`src/rtl/wall_pkg.sv`:
```
// Shared screen geometry, colours and FSM encodings for the wall drawer.
package wall_pkg;

    localparam int SCREEN_W = 160;
    localparam int SCREEN_H = 120;

    localparam logic [2:0] BG   = 3'b000;
    localparam logic [2:0] WALL = 3'b010;

    typedef enum logic [1:0] {
        ST_IDLE  = 2'b00,
        ST_ERASE = 2'b01,
        ST_DRAW  = 2'b10,
        ST_DONE  = 2'b11
    } state_t;

    // Hole bottom row (exclusive), clamped to the screen height.
    function automatic logic [8:0] hole_bottom(input logic [8:0] top,
                                               input logic [8:0] height,
                                               input logic [8:0] limit);
        logic [8:0] sum;
        sum = top + height;
        return (sum > limit) ? limit : sum;
    endfunction

endpackage

```
`src/rtl/wall_drawer_pixel_scanner.sv`:
```
// Column/row scan counter: rows sweep fastest, columns step on row wrap.
module pixel_scanner #(
    parameter int WALL_W   = 4,
    parameter int SCREEN_H = 120
) (
    input  logic       clk,
    input  logic       resetn,
    input  logic       i_en,
    input  logic       i_clr,
    output logic [7:0] o_col,
    output logic [7:0] o_row,
    output logic       o_last
);

    logic [7:0] r_col;
    logic [7:0] r_row;
    logic       w_row_end;
    logic       w_col_end;

    assign w_row_end = (r_row == 8'(SCREEN_H - 1));
    assign w_col_end = (r_col == 8'(WALL_W - 1));
    assign o_col     = r_col;
    assign o_row     = r_row;
    assign o_last    = w_row_end && w_col_end;

    // Scan position; clear wins over enable.
    always_ff @(posedge clk or negedge resetn) begin
        if (!resetn) begin
            r_col <= 8'd0;
            r_row <= 8'd0;
        end else if (i_clr) begin
            r_col <= 8'd0;
            r_row <= 8'd0;
        end else if (i_en) begin
            if (w_row_end) begin
                r_row <= 8'd0;
                r_col <= w_col_end ? 8'd0 : r_col + 8'd1;
            end else begin
                r_row <= r_row + 8'd1;
            end
        end
    end

endmodule

```
`src/rtl/wall_drawer.sv`:
```
// Redraws a vertical wall with a hole, one pixel per cycle, on start.
// Define WALL_DRAWER_ERASE_EN to erase the previous wall before drawing.
module wall_drawer #(
    parameter int WALL_W   = 4,
    parameter int SCREEN_W = wall_pkg::SCREEN_W,
    parameter int SCREEN_H = wall_pkg::SCREEN_H,
    parameter int HOLE_H   = 40
) (
    input  logic       clk,
    input  logic       resetn,
    input  logic       start,
    input  logic [7:0] wall_x,
    input  logic [7:0] hole_y,
    output logic [7:0] x,
    output logic [6:0] y,
    output logic [2:0] colour,
    output logic       plot,
    output logic       busy,
    output logic       done
);
    import wall_pkg::*;

    state_t     r_state;
    state_t     w_next_state;
    logic [7:0] r_new_x;
    logic [7:0] r_new_y;
    logic       w_latch;
    logic       w_scan_en;
    logic       w_scan_clr;
    logic [7:0] w_col;
    logic [7:0] w_row;
    logic       w_last;
    logic [7:0] w_base_x;
    logic [8:0] w_px_x;
    logic       w_px_valid;
    logic [2:0] w_px_colour;
    logic [8:0] w_hole_bot;
    logic       w_in_hole;
`ifdef WALL_DRAWER_ERASE_EN
    logic [7:0] r_old_x;
    logic       r_have_wall;
`endif

    pixel_scanner #(
        .WALL_W   (WALL_W),
        .SCREEN_H (SCREEN_H)
    ) u_scanner (
        .clk    (clk),
        .resetn (resetn),
        .i_en   (w_scan_en),
        .i_clr  (w_scan_clr),
        .o_col  (w_col),
        .o_row  (w_row),
        .o_last (w_last)
    );

    assign w_px_x     = {1'b0, w_base_x} + {1'b0, w_col};
    assign w_hole_bot = hole_bottom({1'b0, r_new_y}, 9'(HOLE_H), 9'(SCREEN_H));
    assign w_in_hole  = ({1'b0, w_row} >= {1'b0, r_new_y}) && ({1'b0, w_row} < w_hole_bot);

    // State register.
    always_ff @(posedge clk or negedge resetn) begin
        if (!resetn) begin
            r_state <= ST_IDLE;
        end else begin
            r_state <= w_next_state;
        end
    end

    // Next state, scanner control and the pixel about to be registered.
    always_comb begin
        w_next_state = r_state;
        w_latch      = 1'b0;
        w_scan_en    = 1'b0;
        w_scan_clr   = 1'b0;
        w_base_x     = r_new_x;
        w_px_valid   = 1'b0;
        w_px_colour  = BG;
        case (r_state)
            ST_IDLE: begin
                if (start) begin
                    w_latch    = 1'b1;
                    w_scan_clr = 1'b1;
`ifdef WALL_DRAWER_ERASE_EN
                    w_next_state = r_have_wall ? ST_ERASE : ST_DRAW;
`else
                    w_next_state = ST_DRAW;
`endif
                end else begin
                    w_next_state = ST_IDLE;
                end
            end
`ifdef WALL_DRAWER_ERASE_EN
            ST_ERASE: begin
                w_base_x   = r_old_x;
                w_px_valid = 1'b1;
                w_scan_en  = 1'b1;
                if (w_last) begin
                    w_scan_clr   = 1'b1;
                    w_next_state = ST_DRAW;
                end else begin
                    w_next_state = ST_ERASE;
                end
            end
`endif
            ST_DRAW: begin
                w_px_valid  = 1'b1;
                w_px_colour = w_in_hole ? BG : WALL;
                w_scan_en   = 1'b1;
                if (w_last) begin
                    w_scan_clr   = 1'b1;
                    w_next_state = ST_DONE;
                end else begin
                    w_next_state = ST_DRAW;
                end
            end
            ST_DONE: begin
                w_next_state = ST_IDLE;
            end
            default: begin
                w_next_state = ST_IDLE;
            end
        endcase
    end

    // Target wall position, captured only when a start is accepted.
    always_ff @(posedge clk or negedge resetn) begin
        if (!resetn) begin
            r_new_x <= 8'd0;
            r_new_y <= 8'd0;
        end else if (w_latch) begin
            r_new_x <= wall_x;
            r_new_y <= hole_y;
        end
    end

`ifdef WALL_DRAWER_ERASE_EN
    // Remember the finished wall so the next frame can erase it.
    always_ff @(posedge clk or negedge resetn) begin
        if (!resetn) begin
            r_old_x     <= 8'd0;
            r_have_wall <= 1'b0;
        end else if (r_state == ST_DONE) begin
            r_old_x     <= r_new_x;
            r_have_wall <= 1'b1;
        end
    end
`endif

    // Registered VGA outputs; off-screen columns are scanned but not plotted.
    always_ff @(posedge clk or negedge resetn) begin
        if (!resetn) begin
            x      <= 8'd0;
            y      <= 7'd0;
            colour <= 3'd0;
            plot   <= 1'b0;
            busy   <= 1'b0;
            done   <= 1'b0;
        end else begin
            x      <= w_px_x[7:0];
            y      <= w_row[6:0];
            colour <= w_px_colour;
            plot   <= w_px_valid && (w_px_x < 9'(SCREEN_W));
            busy   <= (r_state != ST_IDLE);
            done   <= (r_state == ST_DONE);
        end
    end

endmodule

```
`config.mk`:
```
export PLATFORM = ihp-sg13g2
export DESIGN_NAME = wall_drawer
export DESIGN_NICKNAME = d
export VERILOG_FILES = /design/src/rtl/wall_pkg.sv /design/src/rtl/wall_drawer_pixel_scanner.sv /design/src/rtl/wall_drawer.sv
export SDC_FILE = /design/constraint.sdc
export NUM_CORES = 1
export LEC_CHECK = 0
export BUFFER_PORTS_ARGS = -buffer_cell sg13g2_buf_2
export CORE_MARGIN = 20
export CORE_UTILIZATION = 57
export CTS_CLUSTER_SIZE = 7
export DETAILED_ROUTE_END_ITERATION = 10
export HOLD_SLACK_MARGIN = 0.06
export PLACE_DENSITY = 0.81
export SLEW_MARGIN = 10
export SYNTH_ARGS = -nofsm -noshare
export SYNTH_HDL_FRONTEND = slang
export SYNTH_SLANG_ARGS = --single-unit
```
`constraint.sdc`:
```
create_clock -name clk -period 1.95 [get_ports clk]
set_input_delay 0.2925 -clock clk [delete_from_list [all_inputs] [get_ports clk]]
set_output_delay 0.2925 -clock clk [all_outputs]
set_load 0.03 [all_outputs]
```
==> Word-level counts from Yosys, hierarchy flattened <==
Index checks and enable logic that the tools add are counted.
{ "totals": {"word_cells": 49, "inputBits": 19, "regBits": 55} }
{ "op_classes": {"order_cmp": 4, "n_mux": 18, "eq_ne": 4, "reduce_logical": 8, "addsub": 4} }
{ "op_table": {"columns": ["cell", "count"], "rows": [
  ["$mux W8", 7],
  ["$add A8 B1 Y8 const B", 2],
  ["$add A8 B6 Y9 const B", 1],
  ["$add A8 B8 Y9", 1],
  ["$gt A9 B7 Y1 const B", 1],
  ["$lt A8 B9 Y1", 1],
  ["$lt A9 B8 Y1 const B", 1],
  ["$mux W9", 1],
  ["$eq A8 B2 Y1 const B", 1],
  ["$eq A8 B7 Y1 const B", 1],
  ["$ge A8 B8 Y1", 1],
  ["$mux W2", 3],
  ["$reduce_bool A2 Y1", 3],
  ["$mux W1", 5],
  ["$eq A2 B2 Y1 const B", 2],
  ["$pmux W2 S2", 1],
  ["$logic_and A1 B1 Y1", 3],
  ["$logic_not A2 Y1", 1],
  ["$pmux W1 S2", 1],
  ["$reduce_and A2 Y1", 1]
]} }

==> Longest topological paths before layout <==
Gate-level depths: netlist of the first run.
{ "logic_depth": {"ltp_word": 7, "depth_mapped": 9, "ltp_nobuf": 7} }

==> Hierarchy <==
From an unflattened synthesis of the first run, not the netlist that was laid out.
{ "unflattened": {"cells_unflattened": 266, "area_unflattened_um2": 4817.1} }
{ "modules_own_cells": {"columns": ["module", "seq_area_each_um2", "cells_per_inst", "area_per_inst_um2", "instances"], "rows": [
  ["wall_drawer", 1812.6, 177, 3294.8, 1],
  ["pixel_scanner", 783.8, 89, 1522.3, 1]
]} }

==> Least setup slack after synthesis of the first run <==
OpenSTA, ideal clock, no wires.
{ "synth_path": {"path_type": "register to register", "from": "reg u_scanner.r_row[6] (netlist: u_scanner.o_row[6])", "to": "reg u_scanner.r_col[6] (netlist: u_scanner.o_col[6])", "n_path_buf": 1, "synth_period_minus_slack_ns": 1.337, "setup_slack_ns": 0.613, "setup_time_ns": 0.122, "required_ns": 1.828, "arrival_time_ns": 1.215, "stages_incl_launch_ff": 9, "path_cell_list": "dfrbpq_1 > nand3_1 > nor4_2 > nand4_1 > nand3_1 > buf_4 > a21oi_2 > o21ai_1 > o21ai_1"} }
{ "synth_via": {"elab_chain_len": 6, "elab_cells_between_ends": 8, "cone_classes": "1 x eq/ne; 3 x mux; 4 x reduce/logical"} }
{ "synth_rtl": {"columns": ["item", "line", "text"], "rows": [
  ["start, declared", "wall_drawer_pixel_scanner.sv:16", "logic [7:0] r_row;"],
  ["start signal, assigned", "wall_drawer_pixel_scanner.sv:39", "r_row <= r_row + 8'd1;"],
  ["$eq A8 B7 Y1 *", "wall_drawer_pixel_scanner.sv:20", "assign w_row_end = (r_row == 8'(SCREEN_H - 1));"],
  ["$logic_and A1 B1 Y1", "wall_drawer_pixel_scanner.sv:24", "assign o_last = w_row_end && w_col_end;"],
  ["$mux W1", "wall_drawer.sv:110", "if (w_last) begin"],
  ["$pmux W1 S2", "wall_drawer.sv:79", "case (r_state)"],
  ["$reduce_bool A2 Y1 (no source line)", null, null],
  ["$reduce_and A2 Y1 (no source line)", null, null],
  ["end signal, assigned", "wall_drawer_pixel_scanner.sv:37", "r_col <= w_col_end ? 8'd0 : r_col + 8'd1;"],
  ["end, declared", "wall_drawer_pixel_scanner.sv:15", "logic [7:0] r_col;"]
]} }
Every way passes the cells marked *; elsewhere a longest branch is shown, timed or not.
A chain may end at the register's enable or synchronous reset.

==> Final worst setup path of the first run <==
{ "layout_path": {"from": "reg u_scanner.r_row[6] (netlist: u_scanner.o_row[6])", "to": "reg u_scanner.r_col[3] (netlist: u_scanner.o_col[3])"} }
The elaborated chain is that of the path after synthesis.

==> impl_metrics.env, run 1 <==
export IMPL_status="completed"
export IMPL_grt_pass1_wl_um=12100
export IMPL_worst_clock_skew_ns=0.00445
export IMPL_drtPass1Iterations=4
export IMPL_synthTopCellsByArea="dfrbpq_1 (53%), o21ai_1 (7.2%), xnor2_1 (4.7%), mux2_1 (4.4%), nand2_1 (4.0%)"
export IMPL_clkSlewWorstSetupHoldPaths_ns=0.05
export IMPL_wl_metal2_um=4040
export IMPL_wl_per_cell_um=22.7
export IMPL_critPathTopFamily="simple AND/OR/NAND/NOR gates"
export IMPL_ios=40
export IMPL_fp_dieW_um=133
export IMPL_worstPathRequired_ns=2.04
export IMPL_cap_viol_max_count=0
export IMPL_grt_pass1_vias=2011
export IMPL_min_period_over_period_pct=84.7
export IMPL_drive_gt1_share_pct=15.7
export IMPL_die_h_um=133
export IMPL_cts_buffer_depth=2
export IMPL_syn_to_final_growth_pct=9.60
export IMPL_synth_seq_area_share_pct=52.9
export IMPL_routed_wl_um=7680
export IMPL_placed_area_um2=5240
export IMPL_yosys_warnings=1
export IMPL_rsz0062_at_grt="no"
export IMPL_total_power_uw=2910
export IMPL_clkLatencyLatePin_ns=0.23
export IMPL_p_per_area_nw_per_um2=541
export IMPL_cts_tree="built"
export IMPL_start_util_pct=61.0
export IMPL_p_leak_uw=0.198
export IMPL_setup_viol_count_final=0
export IMPL_cts_buffers=9
export IMPL_htree_levels=3
export IMPL_cts_hold_buf=0
export IMPL_drt_iter0_drc=103
export IMPL_layout_nets=356
export IMPL_grt_overflow_total=0
export IMPL_ir_worst_vdd_uv=8320
export IMPL_drc=0
export IMPL_timing_fmax_mhz=605
export IMPL_die_area_um2=17600
export IMPL_crit_path_start_kind="flip-flop"
export IMPL_cts_resized=0
export IMPL_grt_max_degree=9
export IMPL_finalInstanceArea_um2=5380
export IMPL_clock_sinks=53
export IMPL_crit_buf_inv=0
export IMPL_hold_viol=0
export IMPL_grt_total_usage_pct=6.09
export IMPL_synth_top_cell_area_share_pct=52.9
export IMPL_critical_path_arrival_ns=1.74
export IMPL_route_metal4_wl_um=265
export IMPL_drv_fanout=0
export IMPL_min_period_ns=1.65
export IMPL_critPathCaptureType="flip-flop"
export IMPL_final_common_cell="dfrbpq_1"
export IMPL_syn_cell_area_um2=4910
export IMPL_path_max_fanout=8
export IMPL_crit_type="reg2reg"
export IMPL_dp_hpwl_um=5910
export IMPL_crit_chain="nand3_1 -> nor4_2 -> nand3_1 -> o21ai_1 -> nand2_1 -> o21ai_1"
export IMPL_gp_congestion=0.486
export IMPL_hp_class="in2reg"
export IMPL_num_rows=23
export IMPL_synth_cell_types=32
export IMPL_slowest_delay_ns=0.39
export IMPL_antenna_found_initial=0
export IMPL_final_util_pct=66.8
export IMPL_detail_route_antenna_nets=0
export IMPL_most_common_layout_cells="dfrbpq_1 (53), o21ai_1 (39), buf_2 (37)"
export IMPL_core_um2=8050
export IMPL_vias_per_cell=6.20
export IMPL_postCtsSetupBuffers=0
export IMPL_clockRootBuffer="buf_4"
export IMPL_diodes=0
export IMPL_drv_slew=0
export IMPL_synth_top_area_cell="dfrbpq_1"
export IMPL_tns_ns=0
export IMPL_dr_wl_metal3_um=3340
export IMPL_tapCellCount=0
export IMPL_tightest_slew_ns=0.352
export IMPL_io_buffers=37
export IMPL_ys_flop_type="dfrbpq_1"
export IMPL_synth_seq_cells=53
export IMPL_relSlewSlack_pct=86.0
export IMPL_syn_inst=284
export IMPL_synth_area_per_cell_um2=17.3
export IMPL_vias=2094
export IMPL_critPathSlowestCell="nand3_1"
[power by group]
part | switching (uW) | internal [uW]
Sequential | 139 | 1790
Combinational | 338 | 252
Clock | 219 | 175
[per-layer routing]
metal	vias to the layer above	part of all wire, %	global-route usage (%)
Metal5	-	0.56	0
Metal4	2	3.5	0.0536
Metal2	920	53	15.6
Metal3	53	43	9.52
Metal1	1119	-	-
[synthesized netlist by cell type, types with 7 or more instances]
library cell,n
o21ai_1,39
nor3_1,7
nand2b_1,8
mux2_1,12
nor2_1,23
nand2_1,27
xnor2_1,16
buf_1,8
dfrbpq_1,53
inv_1,14
a21oi_1,15
xor2_1,7
nand3_1,7
[cell families after synthesis]
| logic type | after synthesis | synth area share [%] |
|---|---|---|
| AND/OR/NAND/NOR | 103 | 18.3 |
| other | 1 | 0.148 |
| multiplexers | 12 | 4.43 |
| XOR/XNOR | 23 | 6.80 |
| buffers and inverters | 26 | 4.29 |
| flip-flops | 53 | 52.9 |
| AO/OA/AOI/OAI | 66 | 13.2 |
[layout make-up]
cell class / count / area (um^2)
Timing Repair Buffer: 53 / 452
Clock inverter: 3 / 16.3
Multi-Input combinational cell: 204 / 2100
Sequential cell: 53 / 2600
Inverter: 14 / 76.2
Tie cell: 2 / 14.5
Clock buffer: 9 / 131
Fill cell: 388 / 2670
[sequential cells by signal, summed over array words and instances, names as in the netlist]
name             count
x                    8
r_new_x              8
busy                 1
colour               1
u_scanner.o_row      8
u_scanner.o_col      8
plot                 1
r_new_y              8
y                    7
r_state              2
done                 1
[through the flow]
| step | cells | worst slack (ns) | hold slack (ns) |
|---|---|---|---|
| after floorplan | 285 | 0.613 | 0.212 |
| after global placement | 326 | 0.466 | 0.257 |
| after detailed placement | 326 | 0.346 | 0.254 |
| after CTS | 338 | 0.319 | 0.211 |
| after global routing | 338 | 0.177 | 0.195 |
| final | 338 | 0.298 | 0.223 |
[worst register-to-register path: stages, from the launching register on]
cell and delay (ns):
dfrbpq_1 0.27, nand3_1 0.20, nor4_2 0.31, nand3_1 0.39, o21ai_1 0.21, nand2_1 0.09
o21ai_1 0.04
[path summary, 6_finish.rpt]
path / from / endpoint / slack (ns) / depth (start not counted)
hold / removal: hole_y[4] / r_new_y[4]$_DFFE_PN0P_ / 0.22 / 3
hold reg to reg: u_scanner.o_row[5]$_DFFE_PN0P_ / y[5]$_DFF_PN0_ / 0.27 / 0
min in group asynchronous: resetn / plot$_DFF_PN0_ / 0.25 / 1
setup / recovery: u_scanner.o_row[6]$_DFFE_PN0P_ / u_scanner.o_col[3]$_DFFE_PN0P_ / 0.30 / 6
setup reg to reg: u_scanner.o_row[6]$_DFFE_PN0P_ / u_scanner.o_col[3]$_DFFE_PN0P_ / 0.30 / 6
max in group asynchronous: resetn / y[3]$_DFF_PN0_ / 1.18 / 3
(Power assumes the default switching activity.)
==> run 2, diff against run 1 <==
ABC_AREA = 1   (was default)
CORE_UTILIZATION = 56   (was 57)
clock period = 1.6 ns   (was 1.95 ns; I/O delays follow)
==> run 2 against run 1 <==
Net effect:
- sequential share of layout area rose by 3.3 points
- critical path depth increased by 6
- highest routed layer is now Metal4
- routed wire length fell by 9.0%
- clock-buffer cell count stayed put
- worst setup slack worse by 0.11 ns
==> impl_metrics.env, run 2 <==
export IMPL_num_rows=22
export IMPL_finalNonFillerCells=324
export IMPL_most_common_layout_cells="dfrbpq_1 (53), nand2_1 (38), inv_1 (37), buf_2 (37), nor2_1 (27)"
export IMPL_core_um2=7420
export IMPL_worstPathRequired_ns=1.71
export IMPL_final_common_cell="dfrbpq_1"
export IMPL_cts_hold_buf=0
export IMPL_layout_nets=342
export IMPL_clkSlewWorstSetupHoldPaths_ns=0.05
export IMPL_synth_common_cells="dfrbpq_1 (53), nand2_1 (38), inv_1 (34)"
export IMPL_grt_overflow_total=0
export IMPL_drc=0
export IMPL_r2r_cells=12
export IMPL_cts_resized=0
export IMPL_whs_endpoint="r_new_y[1]$_DFFE_PN0P_"
export IMPL_hold_depth=3
export IMPL_synthTopCellsByArea="dfrbpq_1 (58%), nand2_1 (6.2%), nor2_1 (4.4%), inv_1 (4.1%), a21oi_1 (3.6%)"
export IMPL_min_period_ns=1.42
export IMPL_grt_total_usage_pct=6.03
export IMPL_min_from="hole_y[1]"
export IMPL_tapCellCount=0
export IMPL_dp_hpwl_um=5520
export IMPL_ir_worst_vdd_uv=8010
export IMPL_gp_congestion=0.502
export IMPL_hold_viol=0
export IMPL_rsz0062_at_grt="no"
export IMPL_tightest_slew_ns=0.281
export IMPL_syn_cell_area_um2=4480
export IMPL_grt_max_degree=9
export IMPL_wl_metal2_um=3710
export IMPL_start_util_pct=60.3
export IMPL_die_area_um2=16800
export IMPL_dp_cells=312
export IMPL_clock_sinks=53
export IMPL_ys_flop_type="dfrbpq_1"
export IMPL_worst_clock_skew_ns=0.00788
export IMPL_htree_levels=3
export IMPL_cts_buffer_depth=2
export IMPL_r2r_setup_slack_ns=0.18
export IMPL_crit_type="reg2reg"
export IMPL_final_util_pct=67.8
export IMPL_yosys_warnings=1
export IMPL_synth_seq_area_share_pct=58.0
export IMPL_vias=1809
export IMPL_vias_per_cell=5.58
export IMPL_clkLatencyLatePin_ns=0.23
export IMPL_yosysMostFrequentCell="dfrbpq_1"
export IMPL_wl_per_cell_um=21.6
export IMPL_hp_class="in2reg"
export IMPL_antenna_found_initial=0
export IMPL_cts_tree="built"
export IMPL_drv_slew=0
export IMPL_status="completed"
export IMPL_detail_route_antenna_nets=0
export IMPL_crit_path_start_kind="flip-flop"
export IMPL_synth_area_per_cell_um2=16.9
export IMPL_path_max_fanout=4
export IMPL_tns_ns=0
export IMPL_timing_fmax_mhz=706
export IMPL_die_h_um=129
export IMPL_ios=40
export IMPL_drt_iter0_drc=66
export IMPL_dr_wl_metal3_um=3160
export IMPL_r2r_end="u_scanner.o_col[7]$_DFFE_PN0P_"
export IMPL_syn_inst=265
export IMPL_io_buffers=37
export IMPL_routed_wl_um=6990
export IMPL_cap_viol_max_count=0
export IMPL_synth_top_cell_area_share_pct=58.0
export IMPL_timing_rr_start="u_scanner.o_row[0]$_DFFE_PN0P_"
export IMPL_setup_viol_count_final=0
export IMPL_grt_pass1_vias=1849
export IMPL_critPathCaptureType="flip-flop"
export IMPL_synth_top_area_cell="dfrbpq_1"
export IMPL_route_metal4_wl_um=118
export IMPL_critical_path_arrival_ns=1.53
export IMPL_p_leak_uw=0.177
export IMPL_synth_seq_cells=53
export IMPL_diodes=0
export IMPL_postCtsSetupBuffers=0
export IMPL_p_per_area_nw_per_um2=830
export IMPL_cts_buffers=9
export IMPL_fp_dieW_um=129
export IMPL_relSlewSlack_pct=88.8
export IMPL_drv_fanout=0
export IMPL_drive_gt1_share_pct=18.2
export IMPL_total_power_uw=4180
export IMPL_drtPass1Iterations=4
export IMPL_synth_cell_types=26
export IMPL_clockRootBuffer="buf_4"
export IMPL_syn_to_final_growth_pct=12.4
export IMPL_grt_pass1_wl_um=11100
export IMPL_min_period_over_period_pct=88.5
run 2: report_power, final:
group	internal [uW]	switching [uW]
Sequential	2410	194
Clock	213	268
Combinational	439	652
run 2: final cells by class:
type	count	area (um^2)
fillers	356	2390
tie cells	2	14.5
repair buffers	50	430
clock buffers	9	131
flip-flops and latches	53	2600
clock inverters	3	16.3
multi-input cells	169	1630
inverters	38	214
run 2: kinds of logic after synthesis:
logic type	synth area share [%]
AOI/OAI and AO/OA	8.18
xor gates and xnor gates	4.54
buffers and inverters	5.43
DFF	58.0
muxes	3.65
other	0.162
and+or+nand+nor	20.1
run 2: worst max-delay path by stage:
stage	cells after the start	start	end
final	12	u_scanner.o_row[0]$_DFFE_PN0P_	u_scanner.o_col[7]$_DFFE_PN0P_
after floorplan	12	u_scanner.o_row[0]$_DFFE_PN0P_	u_scanner.o_col[7]$_DFFE_PN0P_
after detailed placement	12	u_scanner.o_row[4]$_DFFE_PN0P_	u_scanner.o_col[7]$_DFFE_PN0P_
after CTS	12	u_scanner.o_row[0]$_DFFE_PN0P_	u_scanner.o_col[7]$_DFFE_PN0P_
after global placement	12	u_scanner.o_row[4]$_DFFE_PN0P_	u_scanner.o_col[7]$_DFFE_PN0P_
after global routing	12	u_scanner.o_row[0]$_DFFE_PN0P_	u_scanner.o_col[7]$_DFFE_PN0P_
run 2: stage by stage:
step	hold WS, ns	setup WS (ns)	area [um^2]
6_report	0.180	0.184	5030
5_1_grt	0.162	0.0771	5030
4_1_cts	0.171	0.179	5030
3_5_place_dp	0.234	0.236	4890
3_3_place_gp	0.228	0.286	4890
2_1_floorplan	0.212	0.334	4490
run 2: per-layer routing:
layer / vias to the layer above / part of all wire [%] / global-route usage (%)
Metal1: 1016 / - / -
Metal2: 771 / 53 / 15.2
Metal3: 22 / 45 / 9.57
Metal4: 0 / 1.7 / 0
Metal5: - / 0 / 0
run 2: critical path: stages, from the launching register on:
cell	delay [ns]
dfrbpq_1	0.23
nand2_2	0.09
nor2_2	0.09
nand4_1	0.17
nand2_1	0.07
inv_2	0.05
nor2_2	0.06
and3_1	0.16
nand2_2	0.07
nor2b_2	0.09
nand2_2	0.07
xnor2_1	0.10
nor2_1	0.05
==> run 3, diff against run 2 <==
CORE_UTILIZATION = 30   (was 56)
PLACE_DENSITY = default   (was 0.81)
clock period = 1.65 ns   (was 1.6 ns; I/O delays follow)
==> run 3 against run 2 <==
Net effect:
- sequential cell count stayed put
- global-route usage is 2.1 points lower
- clock skew is 0.0024 ns lower
- total power is 3.3% lower
- sequential power is 3% lower
- hold slack better by 0.0050 ns
- highest routed layer unchanged
==> impl_metrics.env, run 3 (same netlist as run 2, synthesis figures left out) <==
export IMPL_cts_buffers=9
export IMPL_detail_route_antenna_nets=0
export IMPL_grt_max_degree=9
export IMPL_crit_path_start_kind="flip-flop"
export IMPL_min_period_ns=1.44
export IMPL_grt_overflow_total=0
export IMPL_clock_sinks=53
export IMPL_p_leak_uw=0.597
export IMPL_die_h_um=162
export IMPL_drt_iter0_drc=88
export IMPL_drv_slew=0
export IMPL_hold_ws_ns=0.185
export IMPL_most_common_layout_cells="dfrbpq_1 (53), nand2_1 (38), buf_2 (38)"
export IMPL_grt_total_usage_pct=3.97
export IMPL_critical_path_arrival_ns=1.56
export IMPL_core_um2=14300
export IMPL_drive_gt1_share_pct=18.6
export IMPL_clockRootBuffer="buf_4"
export IMPL_worst_clock_skew_ns=0.00549
export IMPL_fp_dieW_um=162
export IMPL_gp_congestion=0.479
export IMPL_diodes=0
export IMPL_tightest_slew_ns=0.246
export IMPL_min_from="wall_x[7]"
export IMPL_cts_hold_buf=0
export IMPL_tns_ns=0
export IMPL_setup_viol_count_final=0
export IMPL_drc=0
export IMPL_cts_buffer_depth=2
export IMPL_postCtsSetupBuffers=0
export IMPL_layout_nets=341
export IMPL_vias=1862
export IMPL_antenna_found_initial=0
export IMPL_start_util_pct=31.4
export IMPL_grt_pass1_wl_um=11500
export IMPL_cts_resized=0
export IMPL_cap_viol_max_count=0
export IMPL_tapCellCount=0
export IMPL_die_area_um2=26300
export IMPL_hold_viol=0
export IMPL_cp_startpoint="u_scanner.o_row[4]$_DFFE_PN0P_"
export IMPL_clkSlewWorstSetupHoldPaths_ns=0.05
export IMPL_num_rows=31
export IMPL_final_common_cell="dfrbpq_1"
export IMPL_hp_class="in2reg"
export IMPL_critPathCaptureType="flip-flop"
export IMPL_setup_ws_ns=0.209
export IMPL_fillCellCount=938
export IMPL_worstPathRequired_ns=1.77
export IMPL_grt_pass1_vias=1925
export IMPL_wl_per_cell_um=22.4
export IMPL_drv_fanout=0
export IMPL_dp_hpwl_um=5760
export IMPL_place_ws_ns=0.215
export IMPL_cts_tree="built"
export IMPL_path_max_fanout=7
export IMPL_crit_type="reg2reg"
export IMPL_vias_per_cell=5.76
export IMPL_io_buffers=37
export IMPL_clkLatencyLatePin_ns=0.24
export IMPL_timing_fmax_mhz=694
export IMPL_status="completed"
export IMPL_htree_levels=3
export IMPL_syn_to_final_growth_pct=12.3
export IMPL_p_per_area_nw_per_um2=803
export IMPL_min_period_over_period_pct=87.3
export IMPL_timing_rr_start="u_scanner.o_row[4]$_DFFE_PN0P_"
export IMPL_drtPass1Iterations=4
export IMPL_ios=40
export IMPL_ir_worst_vdd_uv=8580
export IMPL_routed_wl_um=7230
export IMPL_rsz0062_at_grt="no"
export IMPL_relSlewSlack_pct=90.2
==> run 3: metrics by stage <==
stage          util, %  total power (uW)  cells  area, um^2
2_1_floorplan        -              3270    266        4490
6_report          35.2              4040    323        5030
4_1_cts           35.2              4080    323        5030
3_5_place_dp      34.2              3610    311        4880
5_1_grt           35.2              4260    323        5030
3_3_place_gp      34.2              3590    311        4880
==> run 3: final cells by class <==
cell class / instances / area, um^2 / area share, %
Timing Repair Buffer: 49 / 425 / 8.44
Clock buffer: 9 / 131 / 2.60
Inverter: 38 / 214 / 4.26
Clock inverter: 3 / 16.3 / 0.325
Multi-Input combinational cell: 169 / 1630 / 32.5
Tie cell: 2 / 14.5 / 0.289
Sequential cell: 53 / 2600 / 51.6
==> run 3: where the power goes <==
group          internal [uW]  switching, uW  total (uW)
Combinational            425            623        1050
Sequential              2340            181        2520
Clock                    206            265         472
==> run 3: path summary, 6_finish.rpt <==
check,endpoint,slack (ns),cells past startpoint
worst max-delay path,u_scanner.o_col[7]$_DFFE_PN0P_,0.21,12
worst min-delay path,r_new_x[7]$_DFFE_PN0P_,0.18,3
worst max register to register,u_scanner.o_col[7]$_DFFE_PN0P_,0.21,12
worst min register to register,y[2]$_DFF_PN0_,0.23,0
max in group asynchronous,r_new_y[1]$_DFFE_PN0P_,0.97,3
min in group asynchronous,r_new_y[6]$_DFFE_PN0P_,0.26,1
==> run 3: worst max-delay path, cell delays in order (launching register included) <==
cell and delay (ns):
dfrbpq_1 0.23, inv_2 0.07, nor3_2 0.11, nand4_1 0.14, nand2_1 0.07, inv_2 0.05
nor2_2 0.13, and3_1 0.18, nand2_2 0.06, nor2b_2 0.08, nand2_2 0.06, xnor2_1 0.10
nor2_1 0.05
==> run 3: routing by layer <==
layer | wire length, um | track usage, % | share of wire, %
Metal2 | 3750 | 9.42 | 52
Metal3 | 3380 | 6.74 | 47
Metal4 | 105 | 0 | 1.5
Metal5 | 0 | 0 | 0
